[config.mk]
export PLATFORM = asap7
export DESIGN_NAME = serial_add_ctrl
export DESIGN_NICKNAME = d
export VERILOG_FILES = /design/src/rtl/serial_add_ctrl.sv
export SDC_FILE = /design/constraint.sdc
export NUM_CORES = 1
export LEC_CHECK = 0
export ABC_AREA = 0
export BUFFER_PORTS_ARGS = -buffer_cell BUFx2_ASAP7_75t_R
export CORE_MARGIN = 2
export CORE_UTILIZATION = 50
export CORNER = BC
export DETAILED_ROUTE_END_ITERATION = 10
export PLACE_DENSITY = 0.74
export SKIP_CTS_REPAIR_TIMING = 1
export SLEW_MARGIN = 0
export SYNTH_ARGS = -nofsm -noshare
export SYNTH_HDL_FRONTEND = slang
export SYNTH_HIERARCHICAL = 1
export SYNTH_MINIMUM_KEEP_SIZE = 0
export SYNTH_SLANG_ARGS = --single-unit
[constraint.sdc]
# times in ps, capacitances in fF
create_clock -name clk -period 280 [get_ports clk]
set_clock_uncertainty 5 [all_clocks]
set_input_delay 14 -clock clk [delete_from_list [all_inputs] [get_ports clk]]
set_output_delay 14 -clock clk [all_outputs]
set_load 2 [all_outputs]
[src/rtl/serial_add_ctrl.sv]
// Bit-serial add/subtract sequencer: one full adder reused for WIDTH cycles, LSB first.
// Define SERIAL_ADD_OVF_EN to add the signed-overflow output.

module full_adder (
  input  logic x,
  input  logic y,
  input  logic cin,
  output logic s,
  output logic cout
);
  assign s    = x ^ y ^ cin;
  assign cout = (x & y) | (cin & (x ^ y));
endmodule

module serial_add_ctrl #(
  parameter int unsigned WIDTH = 8
) (
  input  logic             clk,
  input  logic             rst_n,
  input  logic             in_valid,
  output logic             in_ready,
  input  logic [WIDTH-1:0] a,
  input  logic [WIDTH-1:0] b,
  input  logic             sub,
  input  logic             abort,
  output logic             busy,
  output logic             out_valid,
  input  logic             out_ready,
  output logic [WIDTH-1:0] result,
  output logic             carry_out
`ifdef SERIAL_ADD_OVF_EN
  ,
  output logic             overflow
`endif
);

  localparam int unsigned CW = $clog2(WIDTH);

  typedef enum logic [1:0] {IDLE, RUN, DONE} state_t;

  state_t           state, state_nxt;
  logic [WIDTH-1:0] a_sh, b_sh;
  logic             carry;
  logic [CW-1:0]    cnt;
  logic             fa_s, fa_cout;
  logic             accept, step, flush, last;

  full_adder u_fa (
    .x    (a_sh[0]),
    .y    (b_sh[0]),
    .cin  (carry),
    .s    (fa_s),
    .cout (fa_cout)
  );

  assign last = (cnt == CW'(WIDTH - 1));

  always_ff @(posedge clk or negedge rst_n) begin
    if (!rst_n) state <= IDLE;
    else        state <= state_nxt;
  end

  always_comb begin
    state_nxt = state;
    in_ready  = 1'b0;
    busy      = 1'b0;
    out_valid = 1'b0;
    accept    = 1'b0;
    step      = 1'b0;
    flush     = 1'b0;
    case (state)
      IDLE: begin
        in_ready = 1'b1;
        if (!abort && in_valid) begin
          accept    = 1'b1;
          state_nxt = RUN;
        end
      end
      RUN: begin
        busy = 1'b1;
        if (abort) begin
          flush     = 1'b1;
          state_nxt = IDLE;
        end else begin
          step = 1'b1;
          if (last) state_nxt = DONE;
        end
      end
      DONE: begin
        out_valid = 1'b1;
        if (abort) begin
          flush     = 1'b1;
          state_nxt = IDLE;
        end else if (out_ready) begin
          state_nxt = IDLE;
        end
      end
      default: state_nxt = IDLE;
    endcase
  end

  always_ff @(posedge clk or negedge rst_n) begin
    if (!rst_n) begin
      a_sh      <= '0;
      b_sh      <= '0;
      carry     <= 1'b0;
      cnt       <= '0;
      result    <= '0;
      carry_out <= 1'b0;
`ifdef SERIAL_ADD_OVF_EN
      overflow  <= 1'b0;
`endif
    end else if (flush) begin
      result    <= '0;
      carry_out <= 1'b0;
`ifdef SERIAL_ADD_OVF_EN
      overflow  <= 1'b0;
`endif
    end else if (accept) begin
      a_sh   <= a;
      b_sh   <= sub ? ~b : b;
      carry  <= sub;
      cnt    <= '0;
      result <= '0;
    end else if (step) begin
      // Sum bits enter at the MSB so bit 0 lands at result[0] after WIDTH steps.
      result <= {fa_s, result[WIDTH-1:1]};
      a_sh   <= {1'b0, a_sh[WIDTH-1:1]};
      b_sh   <= {1'b0, b_sh[WIDTH-1:1]};
      carry  <= fa_cout;
      cnt    <= cnt + 1'b1;
      if (last) begin
        carry_out <= fa_cout;
`ifdef SERIAL_ADD_OVF_EN
        overflow  <= carry ^ fa_cout;
`endif
      end
    end
  end

endmodule

[asap7_excerpts/config.mk]
# From asap7/config.mk (excerpt)
# The design's config.mk overrides what is set with ?=.
export DONT_USE_CELLS          = *x1p*_ASAP7* *xp*_ASAP7*
export DONT_USE_CELLS          += SDF* ICG*
export PLACE_DENSITY ?= 0.60
export MIN_ROUTING_LAYER       ?= M2
export MIN_CLK_ROUTING_LAYER   ?= M4
export MAX_ROUTING_LAYER       ?= M7
[asap7_excerpts/tech.lef]
# From asap7/lef/asap7_tech_1x_201209.lef (excerpt)
LAYER M2
  TYPE ROUTING ;
  DIRECTION HORIZONTAL ;
  WIDTH 0.018 ;
  PITCH 0.045 0.036 ;
END M2
LAYER M3
  TYPE ROUTING ;
  DIRECTION VERTICAL ;
  PITCH 0.036 ;
  WIDTH 0.018 ;
END M3
LAYER M4
  TYPE ROUTING ;
  DIRECTION HORIZONTAL ;
  PITCH 0.048 ;
  WIDTH 0.024 ;
END M4
LAYER M5
  TYPE ROUTING ;
  DIRECTION VERTICAL ;
  PITCH 0.048 ;
  WIDTH 0.024 ;
END M5
LAYER M6
  TYPE ROUTING ;
  DIRECTION HORIZONTAL ;
  PITCH 0.064 ;
  WIDTH 0.032 ;
END M6
LAYER M7
  TYPE ROUTING ;
  DIRECTION VERTICAL ;
  PITCH 0.064 ;
  WIDTH 0.032 ;
  TYPE ROUTING ;
  DIRECTION VERTICAL ;
END M7
# From asap7/lef/asap7sc7p5t_28_R_1x_220121a.lef (excerpt)
SITE asap7sc7p5t
  CLASS CORE ;
  SIZE 0.054 BY 0.270 ;
END asap7sc7p5t
[asap7_excerpts/setRC.tcl]
# From asap7/setRC.tcl (excerpt)
# Resistance in kohm and capacitance in fF, per um of wire. Final timing uses extracted values instead.
set_layer_rc -layer M2 -resistance 4.62311E-02 -capacitance 1.84542E-01
set_layer_rc -layer M3 -resistance 3.63251E-02 -capacitance 1.53955E-01
set_layer_rc -layer M4 -resistance 2.03083E-02 -capacitance 1.89434E-01
set_layer_rc -layer M5 -resistance 1.93005E-02 -capacitance 1.71593E-01
set_layer_rc -layer M6 -resistance 1.18619E-02 -capacitance 1.76146E-01
set_layer_rc -layer M7 -resistance 1.25311E-02 -capacitance 1.47030E-01
set_wire_rc -signal -resistance 3.23151E-02 -capacitance 1.73323E-01
set_wire_rc -clock -resistance 5.13971E-02 -capacitance 1.44549E-01
[asap7_excerpts/cells.lib]
/* Excerpt of the cell library that the flow read, with its values unchanged. It holds, for a
   selection of cell families, the type with the most instances after synthesis of run 1. It also
   covers part of the worst setup path after synthesis of run 1. Some of that path's arcs have their
   delay table, with only the index points near the path's slews and loads. Further tables are
   examples, with their first few index points only. Units and nominal conditions, the same in each
   file, are given once. Everything else is left out. */
/* asap7/lib/NLDM/asap7sc7p5t_INVBUF_RVT_FF_nldm_220122.lib.gz */
library (asap7sc7p5t_INVBUF_RVT_FF_nldm_211120) {
  delay_model : table_lookup;
  capacitive_load_unit (1,ff);
  leakage_power_unit : "1pW";
  time_unit : "1ps";
  voltage_unit : "1V";
  input_threshold_pct_fall : 50;
  input_threshold_pct_rise : 50;
  nom_temperature : 0;
  nom_voltage : 0.77;
  output_threshold_pct_fall : 50;
  output_threshold_pct_rise : 50;
  slew_lower_threshold_pct_fall : 10;
  slew_lower_threshold_pct_rise : 10;
  slew_upper_threshold_pct_fall : 90;
  slew_upper_threshold_pct_rise : 90;
  operating_conditions (PVT_0P77V_0C) {
    process : 1;
    temperature : 0;
    voltage : 0.77;
  }
  lu_table_template (delay_template_7x7_x1) {
    variable_1 : input_net_transition;
    variable_2 : total_output_net_capacitance;
  }
  cell (BUFx6f_ASAP7_75t_R) {
    area : 0.1458;
    pin (Y) {
      direction : output;
      function : "A";
      max_capacitance : 184.32;
      timing () {
        related_pin : "A";
        timing_sense : positive_unate;
        timing_type : combinational;
        cell_rise (delay_template_7x7_x1) {
          index_1 ("10, 20, 40");
          index_2 ("5.76, 11.52, 23.04");
          values ( \
            "14.4453, 17.3573, 22.7503", \
            "17.0001, 19.9247, 25.3504", \
            "20.5212, 23.5191, 28.9429" \
          );
        }
      }
    }
    pin (A) {
      direction : input;
      capacitance : 1.33316;
    }
  }
  cell (INVx1_ASAP7_75t_R) {
    area : 0.04374;
    leakage_power () {
      value : 32.6162;
    }
    pin (Y) {
      direction : output;
      function : "!A";
      max_capacitance : 46.08;
      timing () {
        related_pin : "A";
        timing_sense : negative_unate;
        timing_type : combinational;
        cell_fall (delay_template_7x7_x1) {
          index_1 ("5, 10, 20");
          index_2 ("1.44, 2.88");
          values ( \
            "6.37879, 9.72935", \
            "7.93671, 11.3697", \
            "10.1602, 14.3589" \
          );
        }
      }
    }
    pin (A) {
      direction : input;
      capacitance : 0.683716;
    }
  }
}
/* asap7/lib/NLDM/asap7sc7p5t_OA_RVT_FF_nldm_211120.lib.gz */
library (asap7sc7p5t_OA_RVT_FF_nldm_211120) {
  cell (OAI22x1_ASAP7_75t_R) {
    area : 0.1458;
    leakage_power () {
      value : 120.078;
    }
    pin (Y) {
      direction : output;
      function : "(!A1 * !A2) + (!B1 * !B2)";
      max_capacitance : 46.08;
    }
    pin (A1) {
      direction : input;
      capacitance : 1.19764;
    }
    pin (A2) {
      direction : input;
      capacitance : 1.33519;
    }
    pin (B1) {
      direction : input;
      capacitance : 1.10439;
    }
    pin (B2) {
      direction : input;
      capacitance : 1.24926;
    }
  }
}
/* asap7/lib/NLDM/asap7sc7p5t_SIMPLE_RVT_FF_nldm_211120.lib.gz */
library (asap7sc7p5t_SIMPLE_RVT_FF_nldm_250407) {
  lu_table_template (delay_template_7x7) {
    variable_1 : input_net_transition;
    variable_2 : total_output_net_capacitance;
  }
  cell (AND2x2_ASAP7_75t_R) {
    area : 0.08748;
    pin (Y) {
      direction : output;
      function : "(A * B)";
      max_capacitance : 92.16;
      timing () {
        related_pin : "B";
        timing_sense : positive_unate;
        timing_type : combinational;
        cell_rise (delay_template_7x7) {
          index_1 ("5, 10");
          index_2 ("1.44, 2.88");
          values ( \
            "14.5526, 17.064", \
            "16.0074, 18.5079" \
          );
        }
      }
    }
    pin (A) {
      direction : input;
      capacitance : 0.565527;
    }
    pin (B) {
      direction : input;
      capacitance : 0.577011;
    }
  }
  cell (XOR2x2_ASAP7_75t_R) {
    area : 0.16038;
    pin (Y) {
      direction : output;
      function : "(A * !B) + (!A * B)";
      max_capacitance : 92.16;
      timing () {
        related_pin : "B";
        timing_sense : non_unate;
        timing_type : combinational;
        cell_rise (delay_template_7x7) {
          index_1 ("5, 10, 20");
          index_2 ("1.44, 2.88");
          values ( \
            "23.7563, 26.3745", \
            "25.3921, 28.0178", \
            "28.3523, 30.9757" \
          );
        }
      }
    }
    pin (A) {
      direction : input;
      capacitance : 0.995826;
    }
    pin (B) {
      direction : input;
      capacitance : 1.08174;
    }
  }
}
/* asap7/lib/NLDM/asap7sc7p5t_SEQ_RVT_FF_nldm_220123.lib */
library (asap7sc7p5t_SEQ_RVT_FF_nldm_220123) {
  lu_table_template (delay_template_7x7) {
    variable_1 : input_net_transition;
    variable_2 : total_output_net_capacitance;
  }
  power_lut_template (passive_power_template_7x1) {
    variable_1 : input_transition_time;
  }
  cell (DFFASRHQNx1_ASAP7_75t_R) {
    area : 0.37908;
    leakage_power () {
      value : 190.671;
    }
    pin (QN) {
      direction : output;
      function : "IQN";
      max_capacitance : 46.08;
      timing () {
        related_pin : "CLK";
        timing_sense : non_unate;
        timing_type : rising_edge;
        cell_rise (delay_template_7x7) {
          index_1 ("5, 10, 20");
          index_2 ("0.72, 1.44");
          values ( \
            "36.9439, 40.4758", \
            "38.459, 42.001", \
            "41.1668, 44.7092" \
          );
        }
      }
    }
    pin (CLK) {
      direction : input;
      capacitance : 0.503152;
      internal_power () {
        when : "(!D * !RESETN * !SETN * !QN)";
        rise_power (passive_power_template_7x1) {
          index_1 ("5, 10, 20");
          values ( \
            "0.3345, 0.32966, 0.324972" \
          );
        }
      }
    }
    pin (D) {
      direction : input;
      capacitance : 0.623429;
    }
    pin (RESETN) {
      direction : input;
      capacitance : 0.802909;
    }
    pin (SETN) {
      direction : input;
      capacitance : 1.16446;
    }
    ff (IQN,IQNN) {
      clear : "!SETN";
      clocked_on : "CLK";
      next_state : "!D";
      preset : "!RESETN";
    }
  }
}
======== Use of the excerpt's cells after synthesis of run 1 ========
instances and area
  library cell                   count  area (um^2)
  DFFASRHQNx1                    31     11.751
  INVx1                          22     0.962
  OAI22x1                        15     2.187
  AND2x2                         12     1.050
  BUFx6f                         4      0.583
  XOR2x2                         3      0.481
  types not in the excerpt (28)  66     7.552
  all cells                      153    24.567

======== Slew, load and delay along the worst setup path after synthesis of run 1 ========
OpenSTA, ideal clock, no wires.
start of the path
  path type ............................... flip-flop to flip-flop
  launch clock arrival .................... 0.0 ps
arcs
  library cell  arc        transitions   input slew (ps)  fanout  load capacitance (fF)  cell delay (ps)
  DFFASRHQNx1   CLK to QN  rise to rise  0.0              1       1.33                   38.4
  BUFx6f        A to Y     rise to rise  17.7             9       7.34                   17.2
  INVx1         A to Y     rise to fall  11.0             3       1.77                   9.0
  OR5x1         A to Y     fall to fall  11.3             2       1.68                   30.2
  XOR2x2        B to Y     fall to rise  16.8             1       0.58                   25.8
  AND2x2        B to Y     rise to rise  6.7              1       0.62                   13.6
end of the path
  arrival time ............................ 134.2 ps
  required time ........................... 260.4 ps
  slack ................................... 126.1 ps

==> impl_metrics.tcl, run 1 <==
set metrics [dict create \
    outcome "completed" \
    syn_to_layout_area_delta_pct 29.1 \
    mappedNetlistArea_sq_um 24.6 \
    rr_endpoint "a_sh[1]$_DFFE_PN0P_" \
    rows 25 \
    critPathKind "reg2reg" \
    antenna_cells_inserted 0 \
    detailedPlace.worstSlack_ps 81.8 \
    detailed_place_hpwl_um 353 \
    min-delay-path-class "in2reg" \
    layout_worst_path_cycle_share_pct 72.7 \
    cts_buffers 5 \
    timing.critical_path.fanout_max 24 \
    drt_wl_total_um 486 \
    grt_setup_unrepaired "no" \
    netSwitchingPower_mw 0.177 \
    crit_path_end_kind "flip-flop" \
    pwr-share-comb_pct 33.7 \
    grt.overflow.total 0 \
    vias 1765 \
    detail_route.wl_per_cell_um 1.64 \
    synth_cell_type_count 34 \
    critPathLaunchType "flip-flop" \
    cts.root.buffer_cell "BUFx2" \
    number_of_buffers_on_the_longest_clock_path 2 \
    power.internal_mw 0.339 \
    layout_min_cycle_time_ps 203 \
    ys_ff_latch 31 \
    cts_tree "built" \
    r2r_slack_ps 77 \
    drt_pre_antenna_iters 3 \
    postSynthCellCount 153 \
    switching_share_pct 34.3 \
    fp.coreArea_sq_um 46.7 \
    worst-endpoint-arrival_ps 223 \
    worst_ir_drop_vdd_uv 2930 \
    layout-drive-gt1-share_pct 42.9 \
    grt_pass1_vias 1517 \
    largest_area_contributor_in_the_synthesized_netlist "DFFASRHQNx1" \
    die_footprint_sq_um 121 \
    hold_viol_final 0 \
    fin_util_pct 68.0 \
    final_max_slew_viol_count 0 \
    transition_time_at_the_pin_with_the_least_slew_margin_ps 99.2 \
    post_synth.cell_area_avg_sq_um 0.161 \
    grtUsageTotal_pct 4.78 \
    setup_tns_ps 0 \
    synth_sequential_area_ratio_pct 47.8 \
    grt_pass1_wl_um 747 \
    power_density_mw_per_mm2 16300 \
    netlist.area_leader.share_pct 47.8 \
    clk_latency_ps 37 \
    detail_route.vias_per_cell 5.94 \
    maxCapViolations 0 \
    holdPathEnd "carry$_DFFE_PN0P_" \
    cts_htree_levels 2 \
    m2_wire_length_um 185 \
    worst-endpoint-required_ps 300 \
    clkSlewWorstSetupHoldPaths_ps 23 \
    total_leakage_power_nw 14.6 \
    critical_path.reg2reg.startpoint "state[0]$_DFFE_PN0P_" \
    clock_power_share_pct 24.4 \
    detail_route.drc_violations 0 \
    post-place-cells 257 \
    floorplan.die.height_um 11.0 \
    worst_slack_ps 76.6 \
    power_frac_seq_pct 41.9 \
    finalNonFillerCells 297 \
    report.final.setup_viol 0 \
    grt_max_degree 32 \
    number_of_i_o_pins 34 \
    ys.flop_type "DFFASRHQNx1" \
    drt_iter0_drc 44 \
    placement.io_buffers 33 \
    timing.fmax_ghz 4.92 \
    worstHoldStart "sub" \
    detailroute.wirelength.m4_um 48 \
    yosysWarnings 33 \
    initial_core_util_pct 52.7 \
    r2r_depth 4 \
    dieWidth_um 11.0 \
    synth.top_cells.by_area "DFFASRHQNx1 48%, OAI22x1 8.9%, XNOR2x2 4.6%, AND2x2 4.3%, AO21x1 3.9%" \
    drtAntennaViolNets 0 \
    worst_hold_path.num_cells 3 \
    nets 269 \
    slew-limit-headroom_pct 69.0 \
    place.gp.congestion 0.529 \
    asyncSetResetFlopFracSynth_pct 100 \
    cts_num_sinks 31 \
    fill_cell_count 226 \
    route.m3.wl_um 237 \
]
==> cells in the final DEF (no fill, tap or decap) <==
cell type,instances
BUFx2,70
DFFASRHQNx1,31
TIEHIx1,31
INVx1,22
OAI22x1,15
AND2x2,12
AO21x1,11
XNOR2x2,7
AO22x1,6
NAND2x1,5
AOI21x1,5
AO32x1,4
XOR2x2,3
OR3x1,3
INVx3,3
OAI21x1,2
OA21x2,2
NOR3x1,1
NOR2x2,1
NAND2x2,1
OR3x2,1
AND2x4,1
INVx4,1
AND4x1,1
OR5x1,1
AND3x1,1
AO22x2,1
NOR2x1,1
AO221x2,1
BUFx12,1
BUFx8,1
FAx1,1
==> worst max-delay path by stage <==
stage | startpoint | endpoint | slack [ps]
finish | state[0]$_DFFE_PN0P_ | a_sh[1]$_DFFE_PN0P_ | 77
global route | state[0]$_DFFE_PN0P_ | a_sh[1]$_DFFE_PN0P_ | 72
CTS | state[0]$_DFFE_PN0P_ | a_sh[1]$_DFFE_PN0P_ | 79
detailed placement | state[0]$_DFFE_PN0P_ | a_sh[1]$_DFFE_PN0P_ | 82
global placement | state[0]$_DFFE_PN0P_ | a_sh[1]$_DFFE_PN0P_ | 86
floorplan | state[1]$_DFFE_PN0P_ | cnt[2]$_DFFE_PN0P_ | 126
==> critical path: stages, from the launching register on <==
cell and delay [ps]:
DFFASRHQNx1 67, NOR2x2 21, NAND2x2 46, AND2x4 26
AO221x2 22
==> power by group through the flow <==
stage / clock network [mW] / logic [mW] / registers, mW
after floorplan: 0 / 0.144 / 0.215
after detailed placement: 0 / 0.164 / 0.220
final: 0.126 / 0.174 / 0.216
after global routing: 0.133 / 0.183 / 0.218
after CTS: 0.128 / 0.164 / 0.216
after global placement: 0 / 0.162 / 0.219
==> flip-flops by register name, summed over array words and instances (netlist names) <==
register	cells
carry	1
state	2
b_sh	8
result	8
cnt	3
carry_out	1
a_sh	8
==> layer usage <==
metal  vias to the layer above  GRT usage (%)  share of wire (%)
M4                          20           2.69                9.9
M3                         108           8.82                 49
M2                         971           9.92                 38
M6                           0              0                  0
M1                         666              -                  -
M5                           0           2.06                3.1
M7                           -              0                  0
==> stage by stage <==
| stage | total power, mW | cell area (sq um) | hold WS, ps |
|---|---|---|---|
| after floorplan | 0.359 | 25.9 | -7.90 |
| after global placement | 0.381 | 28.5 | 24.5 |
| after detailed placement | 0.384 | 28.5 | 24.6 |
| after CTS | 0.508 | 29.4 | -19.1 |
| after global routing | 0.534 | 31.7 | -0.0409 |
| final | 0.516 | 31.7 | 0.654 |
==> synthesized netlist by cell type (2+ instances only) <==
cell	n
XNOR2x2	7
AO32x1	4
XOR2x2	3
BUFx6f	4
OAI21x1	2
AO21x1	11
INVx1	22
NAND2x1	5
OAI22x1	15
INVx3	2
OA21x2	2
AO22x1	6
BUFx2	2
AND2x2	12
OR3x1	3
AOI21x1	5
DFFASRHQNx1	31
==> cell families (layout without fill, tap and decap cells) <==
logic type	after synthesis	in the layout	synth area share (%)
flip-flops	31	31	47.8
AND/OR/NAND/NOR	29	29	11.6
adder cells (fa/ha/maj)	1	1	0.831
other	1	31	0.178
AO/OA/AOI/OAI	47	47	23.3
buffers and inverters	34	98	9.73
XOR/XNOR	10	10	6.53
==> final cells by class <==
class / instances / area [sq um] / area share [%]
Sequential cell: 31 / 11.8 / 37.0
Multi-Input combinational cell: 87 / 10.4 / 32.7
Timing Repair Buffer: 65 / 4.74 / 14.9
Tap cell: 50 / 1.46 / 4.60
Tie cell: 31 / 1.36 / 4.27
Inverter: 25 / 1.20 / 3.77
Clock buffer: 7 / 0.773 / 2.44
Clock inverter: 1 / 0.0729 / 0.230
(Power assumes the default switching activity.)
==> run 2, diff against run 1 <==
==> constraint.sdc (replaced) <==
# times in ps, capacitances in fF
create_clock -name clk -period 190 [get_ports clk]
set_clock_uncertainty 5 [all_clocks]
set_input_delay 9.5 -clock clk [delete_from_list [all_inputs] [get_ports clk]]
set_output_delay 9.5 -clock clk [all_outputs]
set_load 2 [all_outputs]
==> run 2 against run 1 <==
  * Largest power group unchanged
  * Total power rose by 58%
  * Hold slack hardly changed
  * Via count grew 2.0%
  * Sequential power up 44%
  * Flip-flop and latch count did not move
  * Critical path depth is the same
  * Global-route usage down 0.18 points
==> impl_metrics.tcl, run 2 (synthesis gave the netlist of run 1 again) <==
set metrics [dict create \
    final_max_slew_viol_count 0 \
    layout_worst_path_cycle_share_pct 95.9 \
    report.final.setup_viol 0 \
    worst-endpoint-required_ps 176 \
    cts_tree "built" \
    critPathLaunchType "flip-flop" \
    place.gp.congestion 0.537 \
    initial_core_util_pct 52.7 \
    placedInstanceArea_sq_um 29.1 \
    drt_wl_total_um 501 \
    worst_path_max_delay_cell "DFFASRHQNx1" \
    cts_buffers 5 \
    grt_pass1_vias 1541 \
    grt_setup_unrepaired "no" \
    detail_route.drc_violations 0 \
    cpLargestDelayFamily "flip-flops" \
    clock_power_share_pct 27.8 \
    detailedPlace.worstSlack_ps 11.4 \
    dieWidth_um 11.0 \
    power_frac_seq_pct 38.3 \
    detailroute.wirelength.m4_um 47 \
    grt.overflow.total 0 \
    top_signal_layer_used "M5" \
    layout_min_cycle_time_ps 182 \
    worst_hold_slack_ps 0.632 \
    number_of_buffers_on_the_longest_clock_path 2 \
    antenna_cells_inserted 0 \
    layout-drive-gt1-share_pct 45.3 \
    clk_latency_ps 38 \
    clkSlewWorstSetupHoldPaths_ps 25 \
    post-place-cells 263 \
    maxCapViolations 0 \
    grt_max_degree 32 \
    setup_tns_ps 0 \
    final_design_area_no_fill_sq_um 32.9 \
    cts_num_sinks 31 \
    mostFrequentLayoutCell "BUFx2" \
    worst_ir_drop_vdd_uv 5010 \
    die_footprint_sq_um 121 \
    crit_path_end_kind "output pin" \
    placement.io_buffers 33 \
    detail_route.wl_per_cell_um 1.63 \
    cts.root.buffer_cell "BUFx2" \
    worst-endpoint-arrival_ps 168 \
    finalNonFillerCells 308 \
    fin_util_pct 70.5 \
    slew-limit-headroom_pct 68.8 \
    drt_iter0_drc 72 \
    cts_htree_levels 2 \
    most-common-layout-cells "75 x BUFx2, 31 x DFFASRHQNx1, 31 x TIEHIx1, 22 x INVx1, 15 x OAI22x1" \
    grtUsageTotal_pct 4.60 \
    timing.critical_path.fanout_max 5 \
    post-layout-total-power_mw 0.815 \
    outcome "completed" \
    cp_num_cells 4 \
    cp.buffers_inverters 3 \
    timing.fmax_ghz 5.49 \
    detailed_place_hpwl_um 370 \
    switching_share_pct 32.0 \
    worst_hold_path.num_cells 5 \
    nets 280 \
    drtAntennaViolNets 0 \
    min-delay-path-class "in2reg" \
    netSwitchingPower_mw 0.261 \
    power.internal_mw 0.554 \
    syn_to_layout_area_delta_pct 33.9 \
    drt_pre_antenna_iters 4 \
    grt_pass1_wl_um 734 \
    r2r_depth 5 \
    crit_path_largest_cell_delay_ps 60 \
    transition_time_at_the_pin_with_the_least_slew_margin_ps 99.7 \
    total_leakage_power_nw 15.7 \
    floorplan.die.height_um 11.0 \
    power_density_mw_per_mm2 24800 \
    pwr-share-comb_pct 33.9 \
    top_regs "a_sh x8, b_sh x8, result x8" \
    vias 1800 \
    worst_slack_ps 7.74 \
    number_of_i_o_pins 34 \
    hold_viol_final 0 \
    rows 25 \
    critPathKind "reg2out" \
    m2_wire_length_um 180 \
    cp_cell_sequence "BUFx3, INVx1, AND2x2, BUFx2" \
    fp.coreArea_sq_um 46.7 \
    route.m3.wl_um 257 \
    detail_route.vias_per_cell 5.84 \
]
-- run 2: final timing paths --
| path | startpoint | end | slack [ps] |
|---|---|---|---|
| worst min register to register | result[0]$_DFFE_PN0P_ | result[0]$_DFFE_PN0P_ | 34 |
| worst max-delay path | state[0]$_DFFE_PN0P_ | busy | 8 |
| max in group asynchronous | rst_n | b_sh[7]$_DFFE_PN0P_ | 154 |
| min in group asynchronous | rst_n | b_sh[0]$_DFFE_PN0P_ | 6 |
| worst max register to register | state[1]$_DFFE_PN0P_ | carry$_DFFE_PN0P_ | 9 |
| worst min-delay path | a[2] | a_sh[2]$_DFFE_PN0P_ | 0.6 |
-- run 2: worst register-to-register path, delay by kind of cell, from the launching register on --
family          cells  stage delay [ps]
flops               1               67
simple gates        2               51
buf+inv             1               25
compound gates      2               24
-- run 2: area by class of cell --
type,instances,area (sq um)
Fill cell,229,13.8
Multi-Input combinational cell,87,10.4
Inverter,25,1.20
Clock buffer,8,1.06
Timing Repair Buffer,76,5.69
Tap cell,50,1.46
Tie cell,31,1.36
Sequential cell,31,11.8
-- run 2: per-layer routing --
layer / vias to the layer above / GRT usage, %
M2: 989 / 9.65
M5: 0 / 1.85
M1: 688 / -
M6: 0 / 0
M7: - / 0
M3: 105 / 8.97
M4: 18 / 1.97
-- run 2: power groups by stage --
| stage | sequential, mW | clock [mW] | combinational [mW] |
|---|---|---|---|
| final | 0.312 | 0.227 | 0.276 |
| after global routing | 0.315 | 0.235 | 0.289 |
| after CTS | 0.312 | 0.228 | 0.259 |
| after detailed placement | 0.318 | 0 | 0.258 |
| after global placement | 0.317 | 0 | 0.254 |
| after floorplan | 0.317 | 0 | 0.212 |
==> run 3, diff against run 2 <==
==> constraint.sdc (replaced) <==
# times in ps, capacitances in fF
create_clock -name clk -period 179 [get_ports clk]
set_clock_uncertainty 5 [all_clocks]
set_input_delay 8.95 -clock clk [delete_from_list [all_inputs] [get_ports clk]]
set_output_delay 8.95 -clock clk [all_outputs]
set_load 2 [all_outputs]
==> run 3 against run 2 <==
  * Die area unchanged
  * Register-to-register slack about the same
  * Clock power shrank 20%
  * Sequential power rose by 5%
  * Critical path type is now reg2reg
  * Highest routed layer unchanged
==> impl_metrics.tcl, run 3 (synthesis gave the netlist of run 1 again) <==
set metrics [dict create \
    fp.coreArea_sq_um 46.7 \
    slew-limit-headroom_pct 68.6 \
    die_footprint_sq_um 121 \
    timing.critical_path.fanout_max 11 \
    path_common_cell "BUFx6f" \
    worst-endpoint-arrival_ps 189 \
    worst_ir_drop_vdd_uv 4200 \
    place.gp.congestion 0.535 \
    number_of_buffers_on_the_longest_clock_path 2 \
    transition_time_at_the_pin_with_the_least_slew_margin_ps 100 \
    floorplan.die.height_um 11.0 \
    antenna_cells_inserted 0 \
    detailed_place_hpwl_um 370 \
    grt_max_degree 32 \
    cts_buffers 5 \
    rows 25 \
    clkSlewWorstSetupHoldPaths_ps 21 \
    detail_route.vias_per_cell 5.81 \
    cp_cell_sequence "BUFx6f, NOR2x2, NAND2x2, BUFx6f, OAI21x1, AND3x1" \
    drt_pre_antenna_iters 2 \
    placement.io_buffers 33 \
    setup_tns_ps 0 \
    worst-endpoint-required_ps 197 \
    min-delay-path-class "in2reg" \
    drtAntennaViolNets 0 \
    finalNonFillerCells 309 \
    critPathKind "reg2reg" \
    outcome "completed" \
    grt_setup_unrepaired "no" \
    grt.overflow.total 0 \
    final_design_area_no_fill_sq_um 32.9 \
    detailroute.wirelength.m4_um 51 \
    final_max_slew_viol_count 0 \
    critPathLaunchType "flip-flop" \
    top_regs "a_sh x8, b_sh x8, result x8" \
    cp.buffers_inverters 2 \
    mostFrequentLayoutCell "BUFx2" \
    detail_route.drc_violations 0 \
    placedInstanceArea_sq_um 29.3 \
    dieWidth_um 11.0 \
    cpLargestDelayFamily "simple AND/OR/NAND/NOR gates" \
    worst_path_max_delay_cell "DFFASRHQNx1" \
    layout-drive-gt1-share_pct 45.6 \
    grt_pass1_vias 1621 \
    maxCapViolations 0 \
    cts_num_sinks 31 \
    cts_htree_levels 2 \
    report.final.setup_viol 0 \
    grtUsageTotal_pct 4.93 \
    worst_hold_slack_ps 1.50 \
    hold_viol_final 0 \
    drt_iter0_drc 45 \
    layout_min_cycle_time_ps 171 \
    layout_worst_path_cycle_share_pct 95.6 \
    vias 1794 \
    m2_wire_length_um 185 \
    total_leakage_power_nw 16.1 \
    most-common-layout-cells "73 x BUFx2, 31 x DFFASRHQNx1, 31 x TIEHIx1, 22 x INVx1, 15 x OAI22x1" \
    crit_path_end_kind "flip-flop" \
    post-place-cells 264 \
    drt_wl_total_um 503 \
    fill_cell_count 239 \
    clk_latency_ps 37 \
    regArea_sq_um 11.8 \
    power_density_mw_per_mm2 24500 \
    timing.fmax_ghz 5.84 \
    route.m3.wl_um 246 \
    grt_pass1_wl_um 778 \
    multi_input_gate_area_in_the_final_layout_sq_um 10.4 \
    detail_route.wl_per_cell_um 1.63 \
    cts_tree "built" \
    syn_to_layout_area_delta_pct 34.0 \
    number_of_i_o_pins 34 \
    cts.root.buffer_cell "BUFx2" \
    initial_core_util_pct 52.7 \
    crit_path_largest_cell_delay_ps 49 \
    nets 281 \
]
## run 3: cell count changes in the layout (fill, tap and decap cells not counted), sizes merged
cell | before | now
BUF | 84 | 85
## run 3: layout make-up
class                   instances  area share (%)
well taps                      50            4.43
multi-input cells              87            31.5
repair buffers                 77            18.2
inverters                      25            3.63
flip-flops and latches         31            35.7
tie cells                      31            4.12
clock buffers                   8            2.39
## run 3: per-stage QoR
stage | utilization [%] | total power, mW | setup WS, ps
detailed placement | 62.7 | 0.613 | 0.686
global route | 70.6 | 0.834 | 3.69
CTS | 64.4 | 0.790 | -2.79
floorplan | - | 0.562 | 25.1
finish | 70.6 | 0.807 | 7.90
global placement | 62.7 | 0.607 | 4.77
## run 3: worst paths after layout
check / startpoint / end / slack [ps] / cells after the start
worst min register to register: result[0]$_DFFE_PN0P_ / result[0]$_DFFE_PN0P_ / 35 / 1
worst max-delay path: state[0]$_DFFE_PN0P_ / cnt[1]$_DFFE_PN0P_ / 8 / 6
worst min-delay path: a[2] / a_sh[2]$_DFFE_PN0P_ / 1 / 5
worst max register to register: state[0]$_DFFE_PN0P_ / cnt[1]$_DFFE_PN0P_ / 8 / 6
min in group asynchronous: rst_n / result[0]$_DFFE_PN0P_ / 4 / 3
max in group asynchronous: rst_n / a_sh[5]$_DFFE_PN0P_ / 143 / 3
## run 3: routing by layer
layer  vias to the layer above  GRT usage [%]  part of all wire [%]
M7                           -              0                     0
M5                           0           2.39                   3.8
M2                         973           10.2                    37
M6                           0              0                     0
M3                         114           9.22                    49
M1                         690              -                     -
M4                          17           2.40                    10
## run 3: worst reg2reg max path: cells and delay by family (launching register included)
kind	cells	stage delay, ps
AOI/OAI and AO/OA	1	12
and+or+nand+nor	3	50
DFF	1	49
buffers and inverters	2	42
## run 3: report_power, final
part | total, mW | switching [mW] | internal (mW)
clock | 0.181 | 0.0864 | 0.0945
sequential | 0.329 | 0.0412 | 0.288
combinational | 0.297 | 0.144 | 0.153
total | 0.807 | 0.272 | 0.536
